### src/rtl/cond_type_decode_stage_pkg.sv
// Shared encodings for the condition/type decode stage and the condition checker.
package cond_type_decode_stage_pkg;

  localparam logic [3:0] COND_EQ = 4'h0;
  localparam logic [3:0] COND_NE = 4'h1;
  localparam logic [3:0] COND_CS = 4'h2;
  localparam logic [3:0] COND_CC = 4'h3;
  localparam logic [3:0] COND_MI = 4'h4;
  localparam logic [3:0] COND_PL = 4'h5;
  localparam logic [3:0] COND_VS = 4'h6;
  localparam logic [3:0] COND_VC = 4'h7;
  localparam logic [3:0] COND_HI = 4'h8;
  localparam logic [3:0] COND_LS = 4'h9;
  localparam logic [3:0] COND_GE = 4'hA;
  localparam logic [3:0] COND_LT = 4'hB;
  localparam logic [3:0] COND_GT = 4'hC;
  localparam logic [3:0] COND_LE = 4'hD;
  localparam logic [3:0] COND_AL = 4'hE;

  localparam logic [2:0] TYPE_R = 3'b000;
  localparam logic [2:0] TYPE_I = 3'b001;
  localparam logic [2:0] TYPE_D = 3'b010;
  localparam logic [2:0] TYPE_B = 3'b101;

  // One-hot bit positions of OutClass; they double as counter indices.
  localparam int         NUM_CLS = 5;
  localparam logic [2:0] CLS_R   = 3'd0;
  localparam logic [2:0] CLS_I   = 3'd1;
  localparam logic [2:0] CLS_D   = 3'd2;
  localparam logic [2:0] CLS_B   = 3'd3;
  localparam logic [2:0] CLS_U   = 3'd4;

  localparam int         NUM_CNT  = 6;
  localparam logic [2:0] SEL_R    = 3'd0;
  localparam logic [2:0] SEL_I    = 3'd1;
  localparam logic [2:0] SEL_D    = 3'd2;
  localparam logic [2:0] SEL_B    = 3'd3;
  localparam logic [2:0] SEL_U    = 3'd4;
  localparam logic [2:0] SEL_SKIP = 3'd5;

endpackage

### src/rtl/cond_type_decode_stage_cond_check.sv
// Combinational ARM condition-code evaluator against an NZCV flag nibble.
module cond_type_decode_stage_cond_check
  import cond_type_decode_stage_pkg::*;
(
  input  logic [3:0] cond,
  input  logic [3:0] nzcv,
  output logic       pass
);

  logic n, z, c, v;
  assign {n, z, c, v} = nzcv;

  always_comb begin
    pass = 1'b1;
    case (cond)
      COND_EQ: pass = z;
      COND_NE: pass = ~z;
      COND_CS: pass = c;
      COND_CC: pass = ~c;
      COND_MI: pass = n;
      COND_PL: pass = ~n;
      COND_VS: pass = v;
      COND_VC: pass = ~v;
      COND_HI: pass = c & ~z;
      COND_LS: pass = ~c | z;
      COND_GE: pass = (n == v);
      COND_LT: pass = (n != v);
      COND_GT: pass = ~z & (n == v);
      COND_LE: pass = z | (n != v);
      default: pass = 1'b1; // AL and the 0xF encoding both execute
    endcase
  end

endmodule

### src/rtl/cond_type_decode_stage.sv
// Registered condition/type decode stage: NZCV register with bypass, one-hot class,
// one-entry valid/ready output register and saturating per-class statistics.
module cond_type_decode_stage
  import cond_type_decode_stage_pkg::*;
#(
  parameter int INSTR_W  = 32,
  parameter int TYPE_LSB = 25,
  parameter int TYPE_W   = 3,
  parameter int CNT_W    = 16
) (
  input  logic               CLK,
  input  logic               Reset,
  input  logic               InValid,
  output logic               InReady,
  input  logic [INSTR_W-1:0] InInstr,
  input  logic [1:0]         FlagWrite,
  input  logic [3:0]         FlagsIn,
  output logic               OutValid,
  input  logic               OutReady,
  output logic [INSTR_W-1:0] OutInstr,
  output logic               OutCondMet,
  output logic [NUM_CLS-1:0] OutClass,
  output logic [3:0]         Flags,
  input  logic               CntClear,
  input  logic [2:0]         CntSel,
  output logic [CNT_W-1:0]   CntValue
);

  localparam logic [CNT_W-1:0] CNT_ONE = {{(CNT_W-1){1'b0}}, 1'b1};
  localparam logic [CNT_W-1:0] CNT_MAX = {CNT_W{1'b1}};

  logic                out_valid_q, out_valid_d;
  logic [INSTR_W-1:0]  out_instr_q, out_instr_d;
  logic                out_cond_met_q, out_cond_met_d;
  logic [NUM_CLS-1:0]  out_class_q, out_class_d;
  logic [3:0]          flags_q, flags_d;
  logic [CNT_W-1:0]    cnt_q [NUM_CNT];
  logic [CNT_W-1:0]    cnt_d [NUM_CNT];

  logic [TYPE_W-1:0]   type_fld;
  logic                upper_zero;
  logic                accept;
  logic                cond_met;
  logic [2:0]          cls_idx;
  logic [2:0]          inc_idx;
  logic [NUM_CLS-1:0]  onehot;

  assign InReady  = ~out_valid_q | OutReady;
  assign accept   = InValid & InReady;
  assign type_fld = InInstr[TYPE_LSB +: TYPE_W];

  generate
    if (TYPE_W > 3) begin : g_wide_type
      assign upper_zero = ~|type_fld[TYPE_W-1:3];
    end else begin : g_narrow_type
      assign upper_zero = 1'b1;
    end
  endgenerate

  // Flag register next state is exactly the bypassed view the condition sees.
  always_comb begin
    flags_d = flags_q;
    if (FlagWrite[1]) flags_d[3:2] = FlagsIn[3:2];
    if (FlagWrite[0]) flags_d[1:0] = FlagsIn[1:0];
  end

  cond_type_decode_stage_cond_check u_cond_check (
    .cond (InInstr[INSTR_W-1 -: 4]),
    .nzcv (flags_d),
    .pass (cond_met)
  );

  always_comb begin
    cls_idx = CLS_U;
    if (upper_zero) begin
      case (type_fld[2:0])
        TYPE_R:  cls_idx = CLS_R;
        TYPE_I:  cls_idx = CLS_I;
        TYPE_D:  cls_idx = CLS_D;
        TYPE_B:  cls_idx = CLS_B;
        default: cls_idx = CLS_U;
      endcase
    end
    onehot          = '0;
    onehot[cls_idx] = 1'b1;
    inc_idx         = cond_met ? cls_idx : SEL_SKIP;
  end

  always_comb begin
    out_valid_d    = out_valid_q;
    out_instr_d    = out_instr_q;
    out_cond_met_d = out_cond_met_q;
    out_class_d    = out_class_q;
    if (accept) begin
      out_valid_d    = 1'b1;
      out_instr_d    = InInstr;
      out_cond_met_d = cond_met;
      out_class_d    = onehot & {NUM_CLS{cond_met}};
    end else if (OutReady) begin
      out_valid_d    = 1'b0;
    end
  end

  always_comb begin
    for (int i = 0; i < NUM_CNT; i++) begin
      cnt_d[i] = cnt_q[i];
      if (CntClear) begin
        cnt_d[i] = '0;
      end else if (accept && (3'(i) == inc_idx) && (cnt_q[i] != CNT_MAX)) begin
        cnt_d[i] = cnt_q[i] + CNT_ONE;
      end
    end
  end

  always_ff @(posedge CLK or posedge Reset) begin
    if (Reset) begin
      out_valid_q    <= 1'b0;
      out_instr_q    <= '0;
      out_cond_met_q <= 1'b0;
      out_class_q    <= '0;
      flags_q        <= '0;
      cnt_q          <= '{default: '0};
    end else begin
      out_valid_q    <= out_valid_d;
      out_instr_q    <= out_instr_d;
      out_cond_met_q <= out_cond_met_d;
      out_class_q    <= out_class_d;
      flags_q        <= flags_d;
      cnt_q          <= cnt_d;
    end
  end

  always_comb begin
    case (CntSel)
      SEL_R:    CntValue = cnt_q[CLS_R];
      SEL_I:    CntValue = cnt_q[CLS_I];
      SEL_D:    CntValue = cnt_q[CLS_D];
      SEL_B:    CntValue = cnt_q[CLS_B];
      SEL_U:    CntValue = cnt_q[CLS_U];
      SEL_SKIP: CntValue = cnt_q[SEL_SKIP];
      default:  CntValue = '0;
    endcase
  end

  assign OutValid   = out_valid_q;
  assign OutInstr   = out_instr_q;
  assign OutCondMet = out_cond_met_q;
  assign OutClass   = out_class_q;
  assign Flags      = flags_q;

endmodule

### config.mk
export PLATFORM = asap7
export DESIGN_NAME = cond_type_decode_stage
export DESIGN_NICKNAME = d
export VERILOG_FILES = /design/src/rtl/cond_type_decode_stage_pkg.sv /design/src/rtl/cond_type_decode_stage_cond_check.sv /design/src/rtl/cond_type_decode_stage.sv
export SDC_FILE = /design/constraint.sdc
export NUM_CORES = 1
export LEC_CHECK = 0
export ABC_AREA = 1
export BUFFER_PORTS_ARGS = -buffer_cell BUFx4_ASAP7_75t_R
export CORE_AREA = 0.5 0.5 11.6 20
export CORNER = TC
export DETAILED_ROUTE_END_ITERATION = 10
export DIE_AREA = 0 0 12.1 20.5
export PLACE_DENSITY = 0.87
export SYNTH_ARGS = -nofsm -noshare
export SYNTH_HDL_FRONTEND = slang
export SYNTH_SLANG_ARGS = --single-unit
### constraint.sdc
# times in ps, capacitances in fF
create_clock -name CLK -period 860 [get_ports CLK]
set_input_delay 43 -clock CLK [delete_from_list [all_inputs] [get_ports CLK]]
set_output_delay 43 -clock CLK [all_outputs]
set_load 1 [all_outputs]
### asap7_excerpts/config.mk
# Some lines of asap7/config.mk
# A value set with ?= is a default, which the design's own settings replace.
export DONT_USE_CELLS          = *x1p*_ASAP7* *xp*_ASAP7*
export DONT_USE_CELLS          += SDF* ICG*
export MIN_ROUTING_LAYER       ?= M2
export MIN_CLK_ROUTING_LAYER   ?= M4
export MAX_ROUTING_LAYER       ?= M7
### asap7_excerpts/tech.lef
# Some lines of asap7/lef/asap7_tech_1x_201209.lef
LAYER M1
  TYPE ROUTING ;
  DIRECTION VERTICAL ;
  PITCH 0.036 ;
  WIDTH 0.018 ;
END M1
LAYER M2
  TYPE ROUTING ;
  DIRECTION HORIZONTAL ;
  WIDTH 0.018 ;
  PITCH 0.045 0.036 ;
END M2
LAYER M3
  TYPE ROUTING ;
  DIRECTION VERTICAL ;
  PITCH 0.036 ;
  WIDTH 0.018 ;
END M3
LAYER M4
  TYPE ROUTING ;
  DIRECTION HORIZONTAL ;
  PITCH 0.048 ;
  WIDTH 0.024 ;
END M4
LAYER M5
  TYPE ROUTING ;
  DIRECTION VERTICAL ;
  PITCH 0.048 ;
  WIDTH 0.024 ;
END M5
LAYER M6
  TYPE ROUTING ;
  DIRECTION HORIZONTAL ;
  PITCH 0.064 ;
  WIDTH 0.032 ;
END M6
LAYER M7
  TYPE ROUTING ;
  DIRECTION VERTICAL ;
  PITCH 0.064 ;
  WIDTH 0.032 ;
  TYPE ROUTING ;
  DIRECTION VERTICAL ;
END M7
# Some lines of asap7/lef/asap7sc7p5t_28_R_1x_220121a.lef
SITE asap7sc7p5t
  CLASS CORE ;
  SIZE 0.054 BY 0.270 ;
END asap7sc7p5t
### asap7_excerpts/setRC.tcl
# Some lines of asap7/setRC.tcl
# kohm/um and fF/um, for estimates until the routed wires are extracted.
set_layer_rc -layer M2 -resistance 4.62311E-02 -capacitance 1.84542E-01
set_layer_rc -layer M3 -resistance 3.63251E-02 -capacitance 1.53955E-01
set_layer_rc -layer M4 -resistance 2.03083E-02 -capacitance 1.89434E-01
set_layer_rc -layer M5 -resistance 1.93005E-02 -capacitance 1.71593E-01
set_layer_rc -layer M6 -resistance 1.18619E-02 -capacitance 1.76146E-01
set_layer_rc -layer M7 -resistance 1.25311E-02 -capacitance 1.47030E-01
set_wire_rc -signal -resistance 3.23151E-02 -capacitance 1.73323E-01
set_wire_rc -clock -resistance 5.13971E-02 -capacitance 1.44549E-01
### asap7_excerpts/cells.lib
/* Excerpt of the cell library that the flow read, with its values unchanged. It holds, for a
   selection of cell families, the type with the most instances after synthesis of run 1. It also
   covers part of the worst setup path after synthesis of run 1. Some of that path's arcs have their
   delay table, with only the index points near the path's slews and loads. Units and nominal
   conditions, the same in each file, are given once. Other cells, attributes and tables are
   omitted. */
/* asap7/lib/NLDM/asap7sc7p5t_AO_RVT_TT_nldm_211120.lib.gz */
library (asap7sc7p5t_AO_RVT_TT_nldm_211120) {
  delay_model : table_lookup;
  capacitive_load_unit (1,ff);
  leakage_power_unit : "1pW";
  time_unit : "1ps";
  voltage_unit : "1V";
  nom_temperature : 25;
  nom_voltage : 0.7;
  operating_conditions (PVT_0P7V_25C) {
    process : 1;
    temperature : 25;
    voltage : 0.7;
  }
  lu_table_template (delay_template_7x7_x1) {
    variable_1 : input_net_transition;
    variable_2 : total_output_net_capacitance;
  }
  cell (AOI21x1_ASAP7_75t_R) {
    area : 0.11664;
    pin (Y) {
      direction : output;
      function : "(!A1 * !B) + (!A2 * !B)";
      timing () {
        related_pin : "A1";
        timing_sense : negative_unate;
        timing_type : combinational;
        cell_fall (delay_template_7x7_x1) {
          index_1 ("20, 40");
          index_2 ("0.72, 1.44, 2.88");
          values ( \
            "12.3065, 14.8763, 19.2206", \
            "15.9235, 19.3821, 25.0564" \
          );
        }
      }
    }
    pin (A1) {
      direction : input;
      capacitance : 1.11252;
      rise_capacitance : 1.09883;
      fall_capacitance : 1.11252;
    }
    pin (A2) {
      direction : input;
      capacitance : 0.963289;
      rise_capacitance : 0.963289;
      fall_capacitance : 0.962465;
    }
    pin (B) {
      direction : input;
      capacitance : 1.13437;
      rise_capacitance : 1.13437;
      fall_capacitance : 1.1324;
    }
  }
}
/* asap7/lib/NLDM/asap7sc7p5t_INVBUF_RVT_TT_nldm_220122.lib.gz */
library (asap7sc7p5t_INVBUF_RVT_TT_nldm_211120) {
  lu_table_template (delay_template_7x7_x1) {
    variable_1 : input_net_transition;
    variable_2 : total_output_net_capacitance;
  }
  cell (INVx1_ASAP7_75t_R) {
    area : 0.04374;
    leakage_power () {
      value : 51.1588;
    }
    pin (Y) {
      direction : output;
      function : "!A";
      timing () {
        related_pin : "A";
        timing_sense : negative_unate;
        timing_type : combinational;
        cell_fall (delay_template_7x7_x1) {
          index_1 ("20, 40, 80");
          index_2 ("1.44, 2.88, 5.76");
          values ( \
            "13.3743, 18.4017, 27.697", \
            "17.8226, 24.5832, 35.049", \
            "23.7179, 33.1966, 47.1425" \
          );
        }
      }
    }
    pin (A) {
      direction : input;
      capacitance : 0.619928;
      rise_capacitance : 0.619928;
      fall_capacitance : 0.619647;
    }
  }
}
/* asap7/lib/NLDM/asap7sc7p5t_SEQ_RVT_TT_nldm_220123.lib */
library (asap7sc7p5t_SEQ_RVT_TT_nldm_220123) {
  lu_table_template (delay_template_7x7) {
    variable_1 : input_net_transition;
    variable_2 : total_output_net_capacitance;
  }
  cell (DFFASRHQNx1_ASAP7_75t_R) {
    area : 0.37908;
    leakage_power () {
      value : 288.555;
    }
    pin (QN) {
      direction : output;
      function : "IQN";
      timing () {
        related_pin : "CLK";
        timing_sense : non_unate;
        timing_type : rising_edge;
        cell_rise (delay_template_7x7) {
          index_1 ("5, 10");
          index_2 ("2.88, 5.76");
          values ( \
            "65.0016, 79.1087", \
            "66.7304, 80.8384" \
          );
        }
      }
    }
    pin (CLK) {
      direction : input;
      capacitance : 0.462899;
      rise_capacitance : 0.462899;
      fall_capacitance : 0.461096;
    }
    pin (D) {
      direction : input;
      capacitance : 0.561679;
      rise_capacitance : 0.561679;
      fall_capacitance : 0.558755;
    }
    pin (RESETN) {
      direction : input;
      capacitance : 0.73979;
      rise_capacitance : 0.73979;
      fall_capacitance : 0.737324;
    }
    pin (SETN) {
      direction : input;
      capacitance : 1.07945;
      rise_capacitance : 1.07724;
      fall_capacitance : 1.07945;
    }
    ff (IQN,IQNN) {
      clear : "!SETN";
      clocked_on : "CLK";
      next_state : "!D";
      preset : "!RESETN";
    }
  }
}
/* asap7/lib/NLDM/asap7sc7p5t_SIMPLE_RVT_TT_nldm_211120.lib.gz */
library (asap7sc7p5t_SIMPLE_RVT_TT_nldm_211120) {
  lu_table_template (delay_template_7x7_x1) {
    variable_1 : input_net_transition;
    variable_2 : total_output_net_capacitance;
  }
  cell (NAND2x1_ASAP7_75t_R) {
    area : 0.08748;
    leakage_power () {
      value : 91.2355;
    }
    pin (Y) {
      direction : output;
      function : "(!A) + (!B)";
      timing () {
        related_pin : "B";
        timing_sense : negative_unate;
        timing_type : combinational;
        cell_rise (delay_template_7x7_x1) {
          index_1 ("10, 20, 40");
          index_2 ("1.44, 2.88");
          values ( \
            "13.1686, 19.0423", \
            "16.7799, 22.6515", \
            "22.5123, 29.8862" \
          );
        }
      }
    }
    pin (A) {
      direction : input;
      capacitance : 0.990183;
      rise_capacitance : 0.990183;
      fall_capacitance : 0.953971;
    }
    pin (B) {
      direction : input;
      capacitance : 0.990331;
      rise_capacitance : 0.988843;
      fall_capacitance : 0.990331;
    }
  }
}
# After elaboration in Yosys (flattened, before gate mapping)
# Cells that the tools add are included.
# word_totals
ff_bits,139
inputBits,46
output_inout_bits,60
word_cells,111
# classes
add_sub_neg,6
n_lt_le_gt_ge,2
eq_ne,34
mux,22
bitwise,12
n_reduce_logical,24
# ops
cell,count
two-way mux 16 bit,12
"adder 16 x 1 -> 16 bit, second input constant",6
"inequality test 16 bit, second input constant",6
one-hot mux 16 bit (6 select lines),1
"== test 4 bit, second input constant",6
"== test 4 x 3 -> 1 bit, second input constant",4
one-hot mux 1 bit (14 select lines),1
nonzero test 2 bit,7
logical AND 1 bit,13
one-hot mux 3 bit (4 select lines),1
"== test 3 x 2 -> 1 bit, second input constant",3
"== test 3 bit, second input constant",3
zero test 3 bit,3
"== test 4 x 2 -> 1 bit, second input constant",2
"== test 2 x 3 -> 1 bit, first input constant",2
"== test 3 x 1 -> 1 bit, second input constant",2
"== test 3 bit, first input constant",2
bitwise AND 5 bit,1
NOT 1 bit,5
"== test 4 x 1 -> 1 bit, second input constant",1
zero test 4 bit,1
"< comparator 3 x 4 -> 1 bit, second input constant",1
two-way mux 2 bit,2
bitwise AND 1 bit,3
8 further kinds,12

# Longest topological paths before layout
# Gate-level depths: netlist of run 1.
# depth
depth_word,10
depth_mapped,15
depth_no_buf,13

# Cells and area by module
# Synthesis of run 1 repeated with hierarchy kept, for this count alone.
# hier_totals
cells_unflattened,1135
hier_area_um2,144.240
# modules_own_cells
module,instances,cells_each,area_each_um2,seq_area_each_um2
cond_type_decode_stage,1,1099,140.551,52.692
cond_type_decode_stage_cond_check,1,36,3.689,0.000

# Worst setup path after synthesis of run 1
# OpenSTA, ideal clock, no wires.
# synth_timing
path_type,register -> register
start,register cnt_q[32] in the netlist's numbering
end,register cnt_q[32] in the netlist's numbering
setup_ps,28.3
arrival_ps,357.0
required_ps,831.7
path_slack_ps,474.6
path_stages_with_launch,13
path_buffers,1
period_less_slack_ps,385.4
path_cell_list,DFFASRHQNx1 -> INVx1 -> NAND2x1 -> NOR2x1 -> NAND2x1 -> NOR2x1 -> AND2x2 -> NAND2x1 -> NOR2x1 -> AOI21x1 -> AOI21x1 -> BUFx2 -> OAI21x1
# synth_between
elab_chain_len,3
elab_cells_between_ends,6
cone_classes,add/sub (1); eq/ne (1); mux (2); reduce/logical (2)
# synth_lines
item,line_no,rtl
"start, declared",cond_type_decode_stage.sv:37,logic [CNT_W-1:0] cnt_q [NUM_CNT];
"start signal, assigned",cond_type_decode_stage.sv:129,cnt_q <= cnt_d;
adder 16 x 1 -> 16 bit / inequality test 16 bit (equally long branches),"cond_type_decode_stage.sv:110, cond_type_decode_stage.sv:109",
two-way mux 16 bit / logical AND 1 bit (equally long branches),cond_type_decode_stage.sv:109,end else if (accept && (3'(i) == inc_idx) && (cnt_q[i] != CNT_MAX)) begin
two-way mux 16 bit / nonzero test 2 bit (equally long branches),n/a,
# Parallel ways exist; a longest one is shown, timed or not. The select of a mux whose other input is x is not followed.
# A chain may end at the register's enable or synchronous reset.

# Worst setup path after layout of run 1
# layout_timing
start,register out_valid_q (netlist: OutValid)
end,register cnt_q[23] in the netlist's numbering
# layout_between
elab_chain_len,6
# layout_lines
item,line_no,rtl
"start, declared",cond_type_decode_stage.sv:32,"logic out_valid_q, out_valid_d;"
"start signal, assigned",cond_type_decode_stage.sv:124,out_valid_q <= out_valid_d;
NOT 1 bit,cond_type_decode_stage.sv:48,assign InReady = ~out_valid_q | OutReady;
bitwise OR 1 bit,cond_type_decode_stage.sv:48,
bitwise AND 1 bit,cond_type_decode_stage.sv:49,assign accept = InValid & InReady;
logical AND 1 bit (2 in a row),cond_type_decode_stage.sv:109,
nonzero test 2 bit (no line),n/a,
# No other way between the ends.

# Cells and area after synthesis of run 1, for the excerpt's cell types
# synth_cell_usage
cell_type,count,area_um2
INVx1,182,7.961
NAND2x1,147,12.860
DFFASRHQNx1,139,52.692
AOI21x1,33,3.849
types not in the excerpt (29),553,59.166
total,1054,136.527

# Worst setup path after synthesis of run 1, arc by arc
# OpenSTA, ideal clock, no wires.
# synth_launch
path_type,register -> register
launch_clock_arrival_ps,0.0
# synth_path_arcs
cell_type,pins,edges,input_slew_ps,fanout,output_load_fF,arc_delay_ps,out_arrival_ps
DFFASRHQNx1,CLK to QN,rise to rise,0.0,5,3.73,67.5,67.5
INVx1,A to Y,rise to fall,46.4,4,2.97,26.3,93.8
NAND2x1,A to Y,fall to rise,29.9,2,2.26,25.6,119.4
NOR2x1,A to Y,rise to fall,30.3,4,3.03,25.3,144.6
NAND2x1,B to Y,fall to rise,29.3,3,2.56,24.6,169.2
NOR2x1,B to Y,rise to fall,29.9,2,1.54,17.6,186.8
AND2x2,B to Y,fall to fall,18.2,4,3.12,27.2,214.0
NAND2x1,B to Y,fall to rise,15.6,3,2.16,18.1,232.2
NOR2x1,B to Y,rise to fall,26.9,4,3.06,22.6,254.8
AOI21x1,A2 to Y,fall to rise,29.9,2,2.31,22.9,277.7
AOI21x1,A1 to Y,rise to fall,34.7,3,1.70,19.1,296.8
BUFx2,A to Y,fall to fall,21.9,10,10.97,41.5,338.3
OAI21x1,A1 to Y,fall to rise,40.7,1,0.56,18.7,357.0
# synth_capture
arrival_ps,357.0
required_ps,831.7
path_slack_ps,474.6

==> summary by stage, run 1 <==
Run status
The run finished with clean final reports.

Timing
The total count of hold-check failures in the final report is 0. The final sum of negative setup slack is 0 ps. Headroom to the max-slew limit came out at 14.4%. The pin slew with the least headroom to its limit is 274 ps. Setup violations remaining at the end of the flow were counted as 0. The final worst slack is 343 ps.

The routed design could run at a clock period as short as 517 ps. Setup repair after global routing left no endpoint under its margin. The worst hold margin is 0.514 ps. The final-report max-slew violation count was 0. The final setup skew is 5.79 ps.

For this run, the top clock speed supported by timing is 1940 MHz. The worst path uses 60.1% of the clock period.

CTS
The total clock buffers created by CTS is 17. Clock latency on the worst-skew pair, taken at its later pin, is 84 ps. The clock tree from TritonCTS is done. The number of H-tree levels is 4.

The longest clock path from root to sink contains 2 buffers. The number of sinks driven by the clock tree is 139. The root buffer cell is BUFx4_ASAP7_75t_R. The clock transition time at the flip-flop clock pins of the worst setup and hold paths is 16 ps.

The setup fix buffers added after clock tree synthesis is 0.

Setup path
The data required time of the critical path is 923 ps. The worst setup path is launched from a flop. The startpoint-to-endpoint class of the critical path is reg -> reg. For flop-to-flop paths, the worst setup slack is 343 ps.

The number of cell instances on the worst register-to-register path is 9. The type of destination of the critical path is a flop. The maximum net fanout on the critical path is 68. The arrival time of the worst setup path is 580 ps.

Synthesis
The synthesized netlist occupies a cell area of 137 um^2. The post-synthesis average cell area is 0.130 um^2. The fraction of post-synthesis cell area in the top cell type by area is 38.6%. By count the netlist is led by 182 x INVx1_ASAP7_75t_R, 147 x NAND2x1_ASAP7_75t_R, 139 x DFFASRHQNx1_ASAP7_75t_R. The post-synthesis async set-or-reset flop share is 100%. The biggest area contributor in the post-synthesis netlist is DFFASRHQNx1_ASAP7_75t_R.

Yosys instantiated no cell more often than INVx1_ASAP7_75t_R. For this run, the register share of the synthesized area comes to 38.6%. The gate count of the mapped netlist is 1,054. The most common flop cell mapped by yosys is DFFASRHQNx1_ASAP7_75t_R.

After synthesis, the largest family of logic cells by area is simple AND/OR/NAND/NOR gates. For this run, the number of Yosys warnings is 1. Summing the areas of all compound-gate instances in the mapped netlist gives 19.9% of the synthesized area. The post-synthesis share of cell area spent on full adders, half adders and majority gates is 0%. After synthesis, the cell types taking the most area are DFFASRHQNx1_ASAP7_75t_R 39%, NAND2x1_ASAP7_75t_R 9.4%, NOR2x1_ASAP7_75t_R 7.6%. Synthesis inferred 139 register bits.

The synthesized netlist devotes 3.88% of its cell area to XOR and XNOR gates. The synthesized netlist devotes 29.0% of its cell area to simple gates. The number of distinct standard cells referenced by the synthesized netlist is 33.

Pwr
The power consumption is 0.411 mW. VDD sags by at most 0.00270 V. The power density over cell area is 2530 nW/um^2. The leakage dissipation is 121 nW.

Global route
For this run the aggregate overflow at the end of global routing stands at 0. The largest net degree at the start of global routing is 79. The via count of the first global-routing pass was 9,211.

The first global-routing pass estimated 4530 um of wire. The global routing usage summed across all routing layers is 14.3%.

Placed design
At the end of routability-driven placement, the weighted congestion stood at 0.574. Prior to clock tree synthesis, the placed netlist has a worst setup slack of 364 ps. The quantity of I/O buffers inserted on ports is 105. The half-perimeter wire length after detailed placement is 2080 um.

Finish
Summing all flip-flop and latch instances after layout gives 52.7 um^2. The antenna diode count is 0. The area of the multi-input gates is 72.1 um^2. Fill cells in the final layout number 1,120. The relative area change from synthesis to final layout is 19.3%. The layout net count is 1,370.

The fraction of final layout cells sized beyond drive strength 1 is 21.1%.

Floorplan
After floorplanning, the core was sized to cover 214 um^2. After floorplanning, the core was divided into 72 placement rows. 106 I/O pins were placed. In this run the horizontal extent of the chip is 12.1 um. The initial core utilization is 63.8%. The die footprint is 248 um^2.

From bottom edge to top edge, the die measures 20.5 um.

Route
The final routed wire length divided by cell count is 1.92 um. For this block, the routed nets add up to 2850 um of wire. The overall via count from detail_route is 10,100. The initial detailed-routing violation count is 232. After detailed routing, the number of vias per cell comes to 6.82. The number of iterations in the first detailed-routing pass is 4. The remaining antenna violation count after routing is 0. The remaining routing DRC violations is 0.

Flow run
The total of max-cap violations is 0.

Hold path
The worst hold path belongs to the class in -> async.
==> placed cells by master, fill, tap and decap left out, types with 17 or more instances in the layout <==
cell type                count
AO21x1_ASAP7_75t_R          56
BUFx2_ASAP7_75t_R           45
OAI21x1_ASAP7_75t_R         87
AND3x1_ASAP7_75t_R          30
DFFASRHQNx1_ASAP7_75t_R    139
INVx1_ASAP7_75t_R          180
XOR2x2_ASAP7_75t_R          33
OR3x1_ASAP7_75t_R           32
NAND2x1_ASAP7_75t_R        147
BUFx10_ASAP7_75t_R          17
AOI21x1_ASAP7_75t_R         33
BUFx4_ASAP7_75t_R          106
TIEHIx1_ASAP7_75t_R        139
AO221x1_ASAP7_75t_R         32
AND2x2_ASAP7_75t_R          30
NAND3x1_ASAP7_75t_R         33
NOR2x1_ASAP7_75t_R         119
==> cells by family after synthesis <==
group,after synthesis
flops,139
buf+inv,227
compound gates,241
xor+xnor,33
simple gates,413
other cells,1
==> path summary, 6_finish.rpt <==
check,from,end
max in group asynchronous,Reset,cnt_q[70]
min in group CLK,FlagWrite[1],Flags[3]
max reg2reg,OutValid,cnt_q[23]
min reg2reg,cnt_q[79],cnt_q[79]
max,OutValid,cnt_q[23]
min,Reset,OutInstr[18]
==> where the power goes <==
group | switching [mW] | internal (mW)
clock | 0.0837 | 0.104
combinational | 0.0491 | 0.0360
sequential | 0.00749 | 0.131
total | 0.140 | 0.271
==> repair_timing <==
action	CTS	global route
hold buffers	38	7
resized for setup	0	0
hold endpoints to repair	35	7
==> state kept, by name, summed over array words and instances, names as in the netlist <==
name	count
cnt_q	96
OutInstr	32
OutClass	5
Flags	4
OutCondMet	1
OutValid	1
==> worst max-delay path, stage by stage, from the launching register on <==
cell,delay (ps)
DFFASRHQNx1_ASAP7_75t_R,62
NOR2x1_ASAP7_75t_R,21
NOR2x1_ASAP7_75t_R,13
BUFx3_ASAP7_75t_R,75
INVx1_ASAP7_75t_R,81
AOI21x1_ASAP7_75t_R,46
NAND2x1_ASAP7_75t_R,35
NOR2x1_ASAP7_75t_R,76
NOR2x1_ASAP7_75t_R,30
NOR2x1_ASAP7_75t_R,15
==> final cells by class <==
| cell class | count | area share (%) |
|---|---|---|
| flip-flops and latches | 139 | 32.4 |
| well taps | 144 | 2.58 |
| inverters | 184 | 5.02 |
| multi-input cells | 687 | 44.2 |
| clock buffers | 21 | 2.52 |
| repair buffers | 156 | 8.92 |
| tie cells | 139 | 3.73 |
| clock inverters | 11 | 0.636 |
==> metal layers <==
metal	track usage, %	vias to the layer above	wire (um)
M7	0	-	0
M1	-	3798	-
M2	28.9	5520	837
M3	33.3	700	1630
M6	0	0	0
M4	2.50	82	281
M5	4.38	0	98
==> per-stage QoR <==
step                area, um^2  std cells  util [%]
floorplan                  143       1192         -
finish                     163       1481      76.0
global route               163       1481      76.0
detailed placement         154       1404      72.1
CTS                        162       1474      75.8
global placement           154       1404      72.1
Power figures use the tool's default switching activity.
==> run 2, diff against run 1 <==
--- a/config.mk
+++ b/config.mk
@@ -7,11 +7,11 @@
 export LEC_CHECK = 0
 export ABC_AREA = 1
 export BUFFER_PORTS_ARGS = -buffer_cell BUFx4_ASAP7_75t_R
-export CORE_AREA = 0.5 0.5 11.6 20
+export CORE_AREA = 0.5 0.5 12.7 21.9
 export CORNER = TC
 export DETAILED_ROUTE_END_ITERATION = 10
-export DIE_AREA = 0 0 12.1 20.5
-export PLACE_DENSITY = 0.87
+export DIE_AREA = 0 0 13.2 22.4
+export PLACE_DENSITY = 0.77
 export SYNTH_ARGS = -nofsm -noshare
 export SYNTH_HDL_FRONTEND = slang
 export SYNTH_SLANG_ARGS = --single-unit
==> constraint.sdc (replaced) <==
# times in ps, capacitances in fF
create_clock -name CLK -period 450 [get_ports CLK]
set_input_delay 22.5 -clock CLK [delete_from_list [all_inputs] [get_ports CLK]]
set_output_delay 22.5 -clock CLK [all_outputs]
set_load 1 [all_outputs]
==> run 2 against run 1 <==
Final cell count rose by 3.9%. Setup slack got worse by 310 ps. Utilization is 11 points lower. Largest cell class unchanged. Largest power group unchanged. Highest routed layer unchanged.
==> summary by stage, run 2 (synthesized netlist as in run 1, its figures left out) <==
CTS
The root buffer cell chosen for the clock tree is BUFx8_ASAP7_75t_R. The number of sinks driven by the clock tree is 139. The clock latency reported for the late side of the worst-skew pair is 80 ps.

The H-tree generated during clock tree synthesis spans 4 levels. The setup fix buffers added after clock tree synthesis is 0. In this run, CTS created clock tree buffers numbering 17. Gates resized during post-CTS repair numbered 0. The number of hold buffers added after CTS was 82. No sink is reached through more buffers than the 2 on the longest clock path.

The clock transition time at the flip-flop clock pins of the worst setup and hold paths is 12 ps. TritonCTS built the clock tree.

Setup path
For the worst setup path, the data required time is 503 ps. The startpoint-to-endpoint class of the critical path is reg -> reg. The maximum net fanout on the critical path is 30.

STA classifies the critical path startpoint as a flop. Among all stages on the critical path, the largest delay is contributed by DFFASRHQNx1_ASAP7_75t_R. The most numerous cell type found on the critical path is NOR2x1_ASAP7_75t_R. The signal on the critical path passes through NOR2x1 > NOR2x1 > XOR2x2 > AOI21x1 > NOR2x1 > INVx2 > NAND2x1 > AOI21x1 > NOR2x1 > AOI21x1 > BUFx6f > NAND2x1 > OAI21x1.

STA classifies the critical path endpoint as a flop. The largest single stage delay on the critical path is 69 ps. The worst register-to-register path has a depth of 13.

Data on the critical path arrives at its endpoint at 470 ps.

Finish
The antenna diode count is 0. Fill cells in the final layout number 1,355. The multi-input combinational cells in the finished layout cover a total of 72.1 um^2. Compared with the post-synthesis result, the final layout area differs by 24.3%. The storage element area is 52.7 um^2. The layout net count is 1,416. In the final layout, the share of cells above drive strength 1 is 23.6%.

The top cell types in the final layout, fill and taps aside, are 180 x INVx1_ASAP7_75t_R, 147 x NAND2x1_ASAP7_75t_R, 139 x DFFASRHQNx1_ASAP7_75t_R, 139 x TIEHIx1_ASAP7_75t_R, 119 x NOR2x1_ASAP7_75t_R. The register with the most flip-flops in the layout has 96 of them. The commonest non-fill, non-tap cell in the layout is INVx1_ASAP7_75t_R.

The final cell count without fillers is 1,539. The top register by number of flip-flops is cnt_q.

Route
Using the TritonRoute via totals, the vias-per-cell ratio works out to 6.67. The initial detailed-routing violation count is 219. In the routed design, unresolved DRC markers number 0. The overall via count from detail_route is 10,300. After detailed routing, the average wire length per cell comes to 1.95 um. The number of iterations in the first detailed-routing pass is 4. The routed design has 3000 um of wire. The remaining antenna violation count after routing is 0.

Placed design
Once detailed placement completed, the half-perimeter wirelength came to 2130 um. At the end of routability-driven placement, the weighted congestion stood at 0.564. Counting tap cells, the placed design contains a total of 1,427 instances. The quantity of I/O buffers inserted on ports is 105.

Timing
Derived from the worst setup path, the maximum achievable clock frequency is 2400 MHz. The final sum of negative setup slack is 0 ps. The final setup skew is 7.47 ps. The total count of hold-check failures in the final report is 0. Setup repair after global routing left no endpoint under its margin. The final setup violation count is 0. The final-report max-slew violation count is 0.

The minimum period implied by the final worst setup slack is 417 ps. The pin slew with the least headroom to its limit is 224 ps. The final period utilization is 92.7%. The worst hold margin is 6.89 ps. In this run the tightest slew margin relative to its limit is 30.1%.

Pwr
The sequential share of power is 28.3%. Internal power comes to 0.662 mW. The worst voltage drop across the vdd grid is 0.00286 V. The combinational cell fraction of total power is 18.5%. The power consumption is 0.936 mW. The net switching power is 0.273 mW. The clock network burns 53.2% of the power. In this run the static leakage power is 130 nW. The switching fraction of total power is 29.2%.

For this design the ratio of total power to cell area is 5510 nW/um^2.

Floorplan
The initial utilization of the core area, before any placement, comes to 52.7%. In this run the horizontal extent of the chip is 13.2 um. From bottom edge to top edge, the die measures 22.4 um. The number of placement rows is 79. Pin placement for this block handled 106 I/O pins.

The core region is 259 um^2. The die footprint is 296 um^2.

Global route
The total congestion overflow is 0. Global routing used 12.7% of the available tracks. The via count of the first global-routing pass is 9,438. The first global-routing pass estimated 4770 um of wire. The largest net degree at the start of global routing is 83.

Run status
The run finished with clean final reports.

Flow run
Max-cap violations in this run came to 0.

Hold path
Along the worst hold path, the cell count comes to 4. The worst min-delay path class is in -> reg.
-- run 2: path summary, 6_finish.rpt --
path	from	to	slack, ps
max	Flags[0]	cnt_q[37]	33
min	FlagWrite[0]	Flags[0]	7
max reg2reg	Flags[0]	cnt_q[37]	33
min reg2reg	OutClass[1]	OutClass[1]	57
max in group asynchronous	Reset	cnt_q[88]	285
min in group asynchronous	Reset	OutInstr[19]	8
-- run 2: critical path: cells and delay by family, from the launching register on --
family	cells	cell delay (ps)
xor gates and xnor gates	1	33
DFF	1	69
and+or+nand+nor	6	135
AOI/OAI and AO/OA	4	82
buffers and inverters	2	50
-- run 2: power groups by stage --
stage          clock [mW]  sequential (mW)  combinational, mW
2_1_floorplan           0            0.268              0.110
3_3_place_gp            0            0.268              0.158
3_5_place_dp            0            0.269              0.159
4_1_cts             0.502            0.264              0.172
5_1_grt             0.513            0.265              0.182
6_report            0.498            0.264              0.173
-- run 2: layer usage --
metal	wire length [um]	share of wire, %	global-route usage [%]	up-vias
M7	0	0	0	-
M6	0	0	0	0
M5	62	2.1	3.00	0
M4	283	9.4	3.00	52
M3	1730	58	30.1	615
M2	922	31	25.0	5704
M1	-	-	-	3888
-- run 2: area by class of cell --
class / instances / share of cell area (%)
Inverter: 184 / 4.82
Timing Repair Buffer: 202 / 11.0
Clock buffer: 28 / 4.26
Clock inverter: 2 / 0.103
Sequential cell: 139 / 31.1
Multi-Input combinational cell: 687 / 42.5
Tap cell: 158 / 2.72
Tie cell: 139 / 3.58
-- run 2: through the flow --
stage	instance area, um^2	utilization, %	worst slack, ps
global route	170	65.5	19.6
detailed placement	156	60.3	44.9
finish	170	65.5	33.0
CTS	170	65.5	44.2
global placement	156	60.3	48.1
floorplan	143	-	51.9
==> run 3, diff against run 2 <==
--- a/config.mk
+++ b/config.mk
@@ -7,11 +7,13 @@
 export LEC_CHECK = 0
 export ABC_AREA = 1
 export BUFFER_PORTS_ARGS = -buffer_cell BUFx4_ASAP7_75t_R
-export CORE_AREA = 0.5 0.5 12.7 21.9
+export CELL_PAD_IN_SITES_DETAIL_PLACEMENT = 1
+export CELL_PAD_IN_SITES_GLOBAL_PLACEMENT = 2
+export CORE_AREA = 0.5 0.5 15.4 26.6
 export CORNER = TC
 export DETAILED_ROUTE_END_ITERATION = 10
-export DIE_AREA = 0 0 13.2 22.4
-export PLACE_DENSITY = 0.77
+export DIE_AREA = 0 0 15.9 27.1
+export PLACE_DENSITY_LB_ADDON = 0.1
 export SYNTH_ARGS = -nofsm -noshare
 export SYNTH_HDL_FRONTEND = slang
 export SYNTH_SLANG_ARGS = --single-unit
==> run 3 against run 2 <==
Design area increased by 0.43%. Largest power group unchanged. Utilization decreased by 21 points. Critical endpoint is now cnt_q[34]. Global-route usage decreased by 2.9 points. Sequential cell count unchanged. Routed wire length increased by 12%. Via count decreased by 1.8%. Critical path depth unchanged. Non-clock buffer count increased by 6. First-iteration DRC count decreased by 5.9%. Die area increased by 46%. Critical path type unchanged. Fmax decreased by 0.95%. Combinational power about the same.
==> summary by stage, run 3 (synthesized netlist as in run 1, its figures left out) <==
Finish
The antenna diode count is 0. The commonest non-fill, non-tap cell in the layout is INVx1_ASAP7_75t_R. The end-of-flow core utilization is 44.3%. The top register by number of flip-flops is cnt_q. The relative area change from synthesis to final layout is 24.8%. For this run, the post-layout net count is 1,422. Excluding fillers, the count of instances in the completed layout stands at 1,581. Summing all non-filler instances in the final layout gives an area of 170 um^2.

The top cell types in the final layout, fill and taps aside, are 180 x INVx1_ASAP7_75t_R, 147 x NAND2x1_ASAP7_75t_R, 139 x DFFASRHQNx1_ASAP7_75t_R, 139 x TIEHIx1_ASAP7_75t_R, 119 x NOR2x1_ASAP7_75t_R. The filler cells instantiated in the layout total 2,601. The post-route netlist has 24.0% of its cells at a drive strength greater than 1. The register with the most flip-flops in the layout has 96 of them.

Floorplan
The number of placement rows is 96. The die is 27.1 um tall. The die footprint is 431 um^2.

The top-level I/O count is 106. The initial core utilization is 35.5%. The horizontal die dimension is 15.9 um.

In this run the standard cell core region covers 385 um^2.

Timing
Clock skew on the completed layout was measured at 9.60 ps. Setup violations remaining at the end of the flow were counted as 0. Setup repair after global routing left no endpoint under its margin. The final-report max-slew violation count came to 0. The total count of hold-check failures in the final report is 0. Summed over all failing endpoints, the final setup total negative slack is 0 ps.

Static timing analysis puts the maximum clock frequency at 2380 MHz. Measured against its own limit, the worst slew margin works out to 40.3%. The minimum period implied by the final worst setup slack is 421 ps. The worst hold margin is 3.37 ps.

The pin slew with the least headroom to its limit is 191 ps. Of the available clock period, the critical path in the final layout requires 93.6%. In the post-route analysis, the smallest setup slack over all paths is 29.0 ps.

Route
The number of iterations in the first detailed-routing pass is 4. The routed length on M2 is 1160 um. The remaining routing DRC violations is 0. The remaining antenna violation count after routing is 0. Dividing the detail-routed wire length by the instance count gives 2.13 um. The detailed router finished its first iteration with 206 violations. The M3 routed wirelength is 1980 um. Summing over every cut layer, the via total after detailed routing is 10,100. Using the TritonRoute via totals, the vias-per-cell ratio works out to 6.37. The M4 layer wire length in the routed design is 174 um. The wire length after detailed routing is 3370 um.

Setup path
The signal on the critical path passes through INVx1 > NAND2x1 > NOR2x1 > NAND2x1 > NOR2x1 > AND2x2 > NAND2x1 > NOR2x1 > AOI21x1 > AOI21x1 > BUFx6f > NAND2x1 > OAI21x1. STA classifies the critical path startpoint as a flop. The data required time of the critical path is 521 ps.

The number of buffers and inverters on the critical path is 2. Of all nets on the critical path, the largest fanout is 30. The cell repeated most along the worst path is NAND2x1_ASAP7_75t_R.

The startpoint-to-endpoint class of the critical path is reg -> reg. The arrival time of the worst setup path is 492 ps. The cell family contributing the most delay on the critical path is simple AND/OR/NAND/NOR gates. Across all register-to-register paths, the minimum setup slack is 29 ps. The standard cell with the maximum stage delay on the critical path is DFFASRHQNx1_ASAP7_75t_R. The type of destination of the critical path is a flop. For this run, the slowest stage of the critical path takes 69 ps.

Hold path
In this run the worst hold path is classified as in -> reg.

CTS
The clock transition time at the flip-flop clock pins of the worst setup and hold paths is 13 ps. CTS saw 139 sinks. The clock tree from TritonCTS is done. The number of setup buffers added after CTS is 0. The total clock buffers created by CTS is 17. Buffers inserted to repair hold after CTS numbered 83.

The deepest clock path buffer count is 2. The root buffer cell is BUFx8_ASAP7_75t_R. The clock latency reported for the late side of the worst-skew pair is 83 ps. In this run the number of H-tree levels came out at 4.

The post-cts repair resize count is 0.

Global route
The global routing usage summed across all routing layers is 9.78%. The largest net degree at the start of global routing is 72. The first global-routing pass estimated 5190 um of wire. The total congestion overflow is 0. The via count of the first global-routing pass is 9,715.

Placed design
In this run, placement finished with an instance count of 1,466. The quantity of I/O buffers inserted on ports is 105. Timing analysis after detailed placement gives a worst setup slack of 37.8 ps.

The half-perimeter wire length after detailed placement is 2480 um. The final weighted congestion in routability-driven placement is 0.545. After detailed placement, the total cell area comes to 157 um^2.

Pwr
The leakage dissipation is 129 nW. The worst voltage drop across the vdd grid is 0.00285 V. Total power for the finished layout comes to 0.906 mW.

The power density over cell area is 5320 nW/um^2.

Run status
The run finished with clean final reports.

Flow run
Max-cap violations in this run came to 0.
[run 3: area by class of cell]
type	count	area, um^2	area share [%]
sequential	139	52.7	30.9
clock inverter	12	1.08	0.633
multi-input combinational	687	72.1	42.3
tap	192	5.60	3.29
inverter	184	8.18	4.80
tie	139	6.08	3.57
clock buffer	20	5.79	3.40
timing repair buffer	208	18.9	11.1
[run 3: routing by layer]
layer	track usage (%)	part of all wire (%)	vias up
M1	-	-	3902
M2	19.3	35	5846
M3	23.6	59	292
M4	1.78	5.2	37
M5	2.01	1.3	0
M6	0	0	0
M7	0	0	-
[run 3: worst register-to-register path, stage delays in order (launching register included)]
cell and delay, ps:
DFFASRHQNx1_ASAP7_75t_R 69, INVx1_ASAP7_75t_R 30, NAND2x1_ASAP7_75t_R 28, NOR2x1_ASAP7_75t_R 28, NAND2x1_ASAP7_75t_R 28, NOR2x1_ASAP7_75t_R 19, AND2x2_ASAP7_75t_R 28, NAND2x1_ASAP7_75t_R 21
NOR2x1_ASAP7_75t_R 25, AOI21x1_ASAP7_75t_R 25, AOI21x1_ASAP7_75t_R 20, BUFx6f_ASAP7_75t_R 36, NAND2x1_ASAP7_75t_R 40, OAI21x1_ASAP7_75t_R 14
[run 3: path summary, 6_finish.rpt]
path / from / end / cells after the start
hold / removal: InInstr[24] / OutInstr[24] / 4
max in group asynchronous: Reset / cnt_q[75] / 5
min in group asynchronous: Reset / OutInstr[6] / 5
setup / recovery: cnt_q[33] / cnt_q[34] / 13
setup reg to reg: cnt_q[33] / cnt_q[34] / 13
hold reg to reg: OutClass[1] / OutClass[1] / 1
[run 3: power breakdown]
part           switching [mW]  internal, mW
clock network           0.184         0.284
registers              0.0134         0.251
logic                  0.0976        0.0759
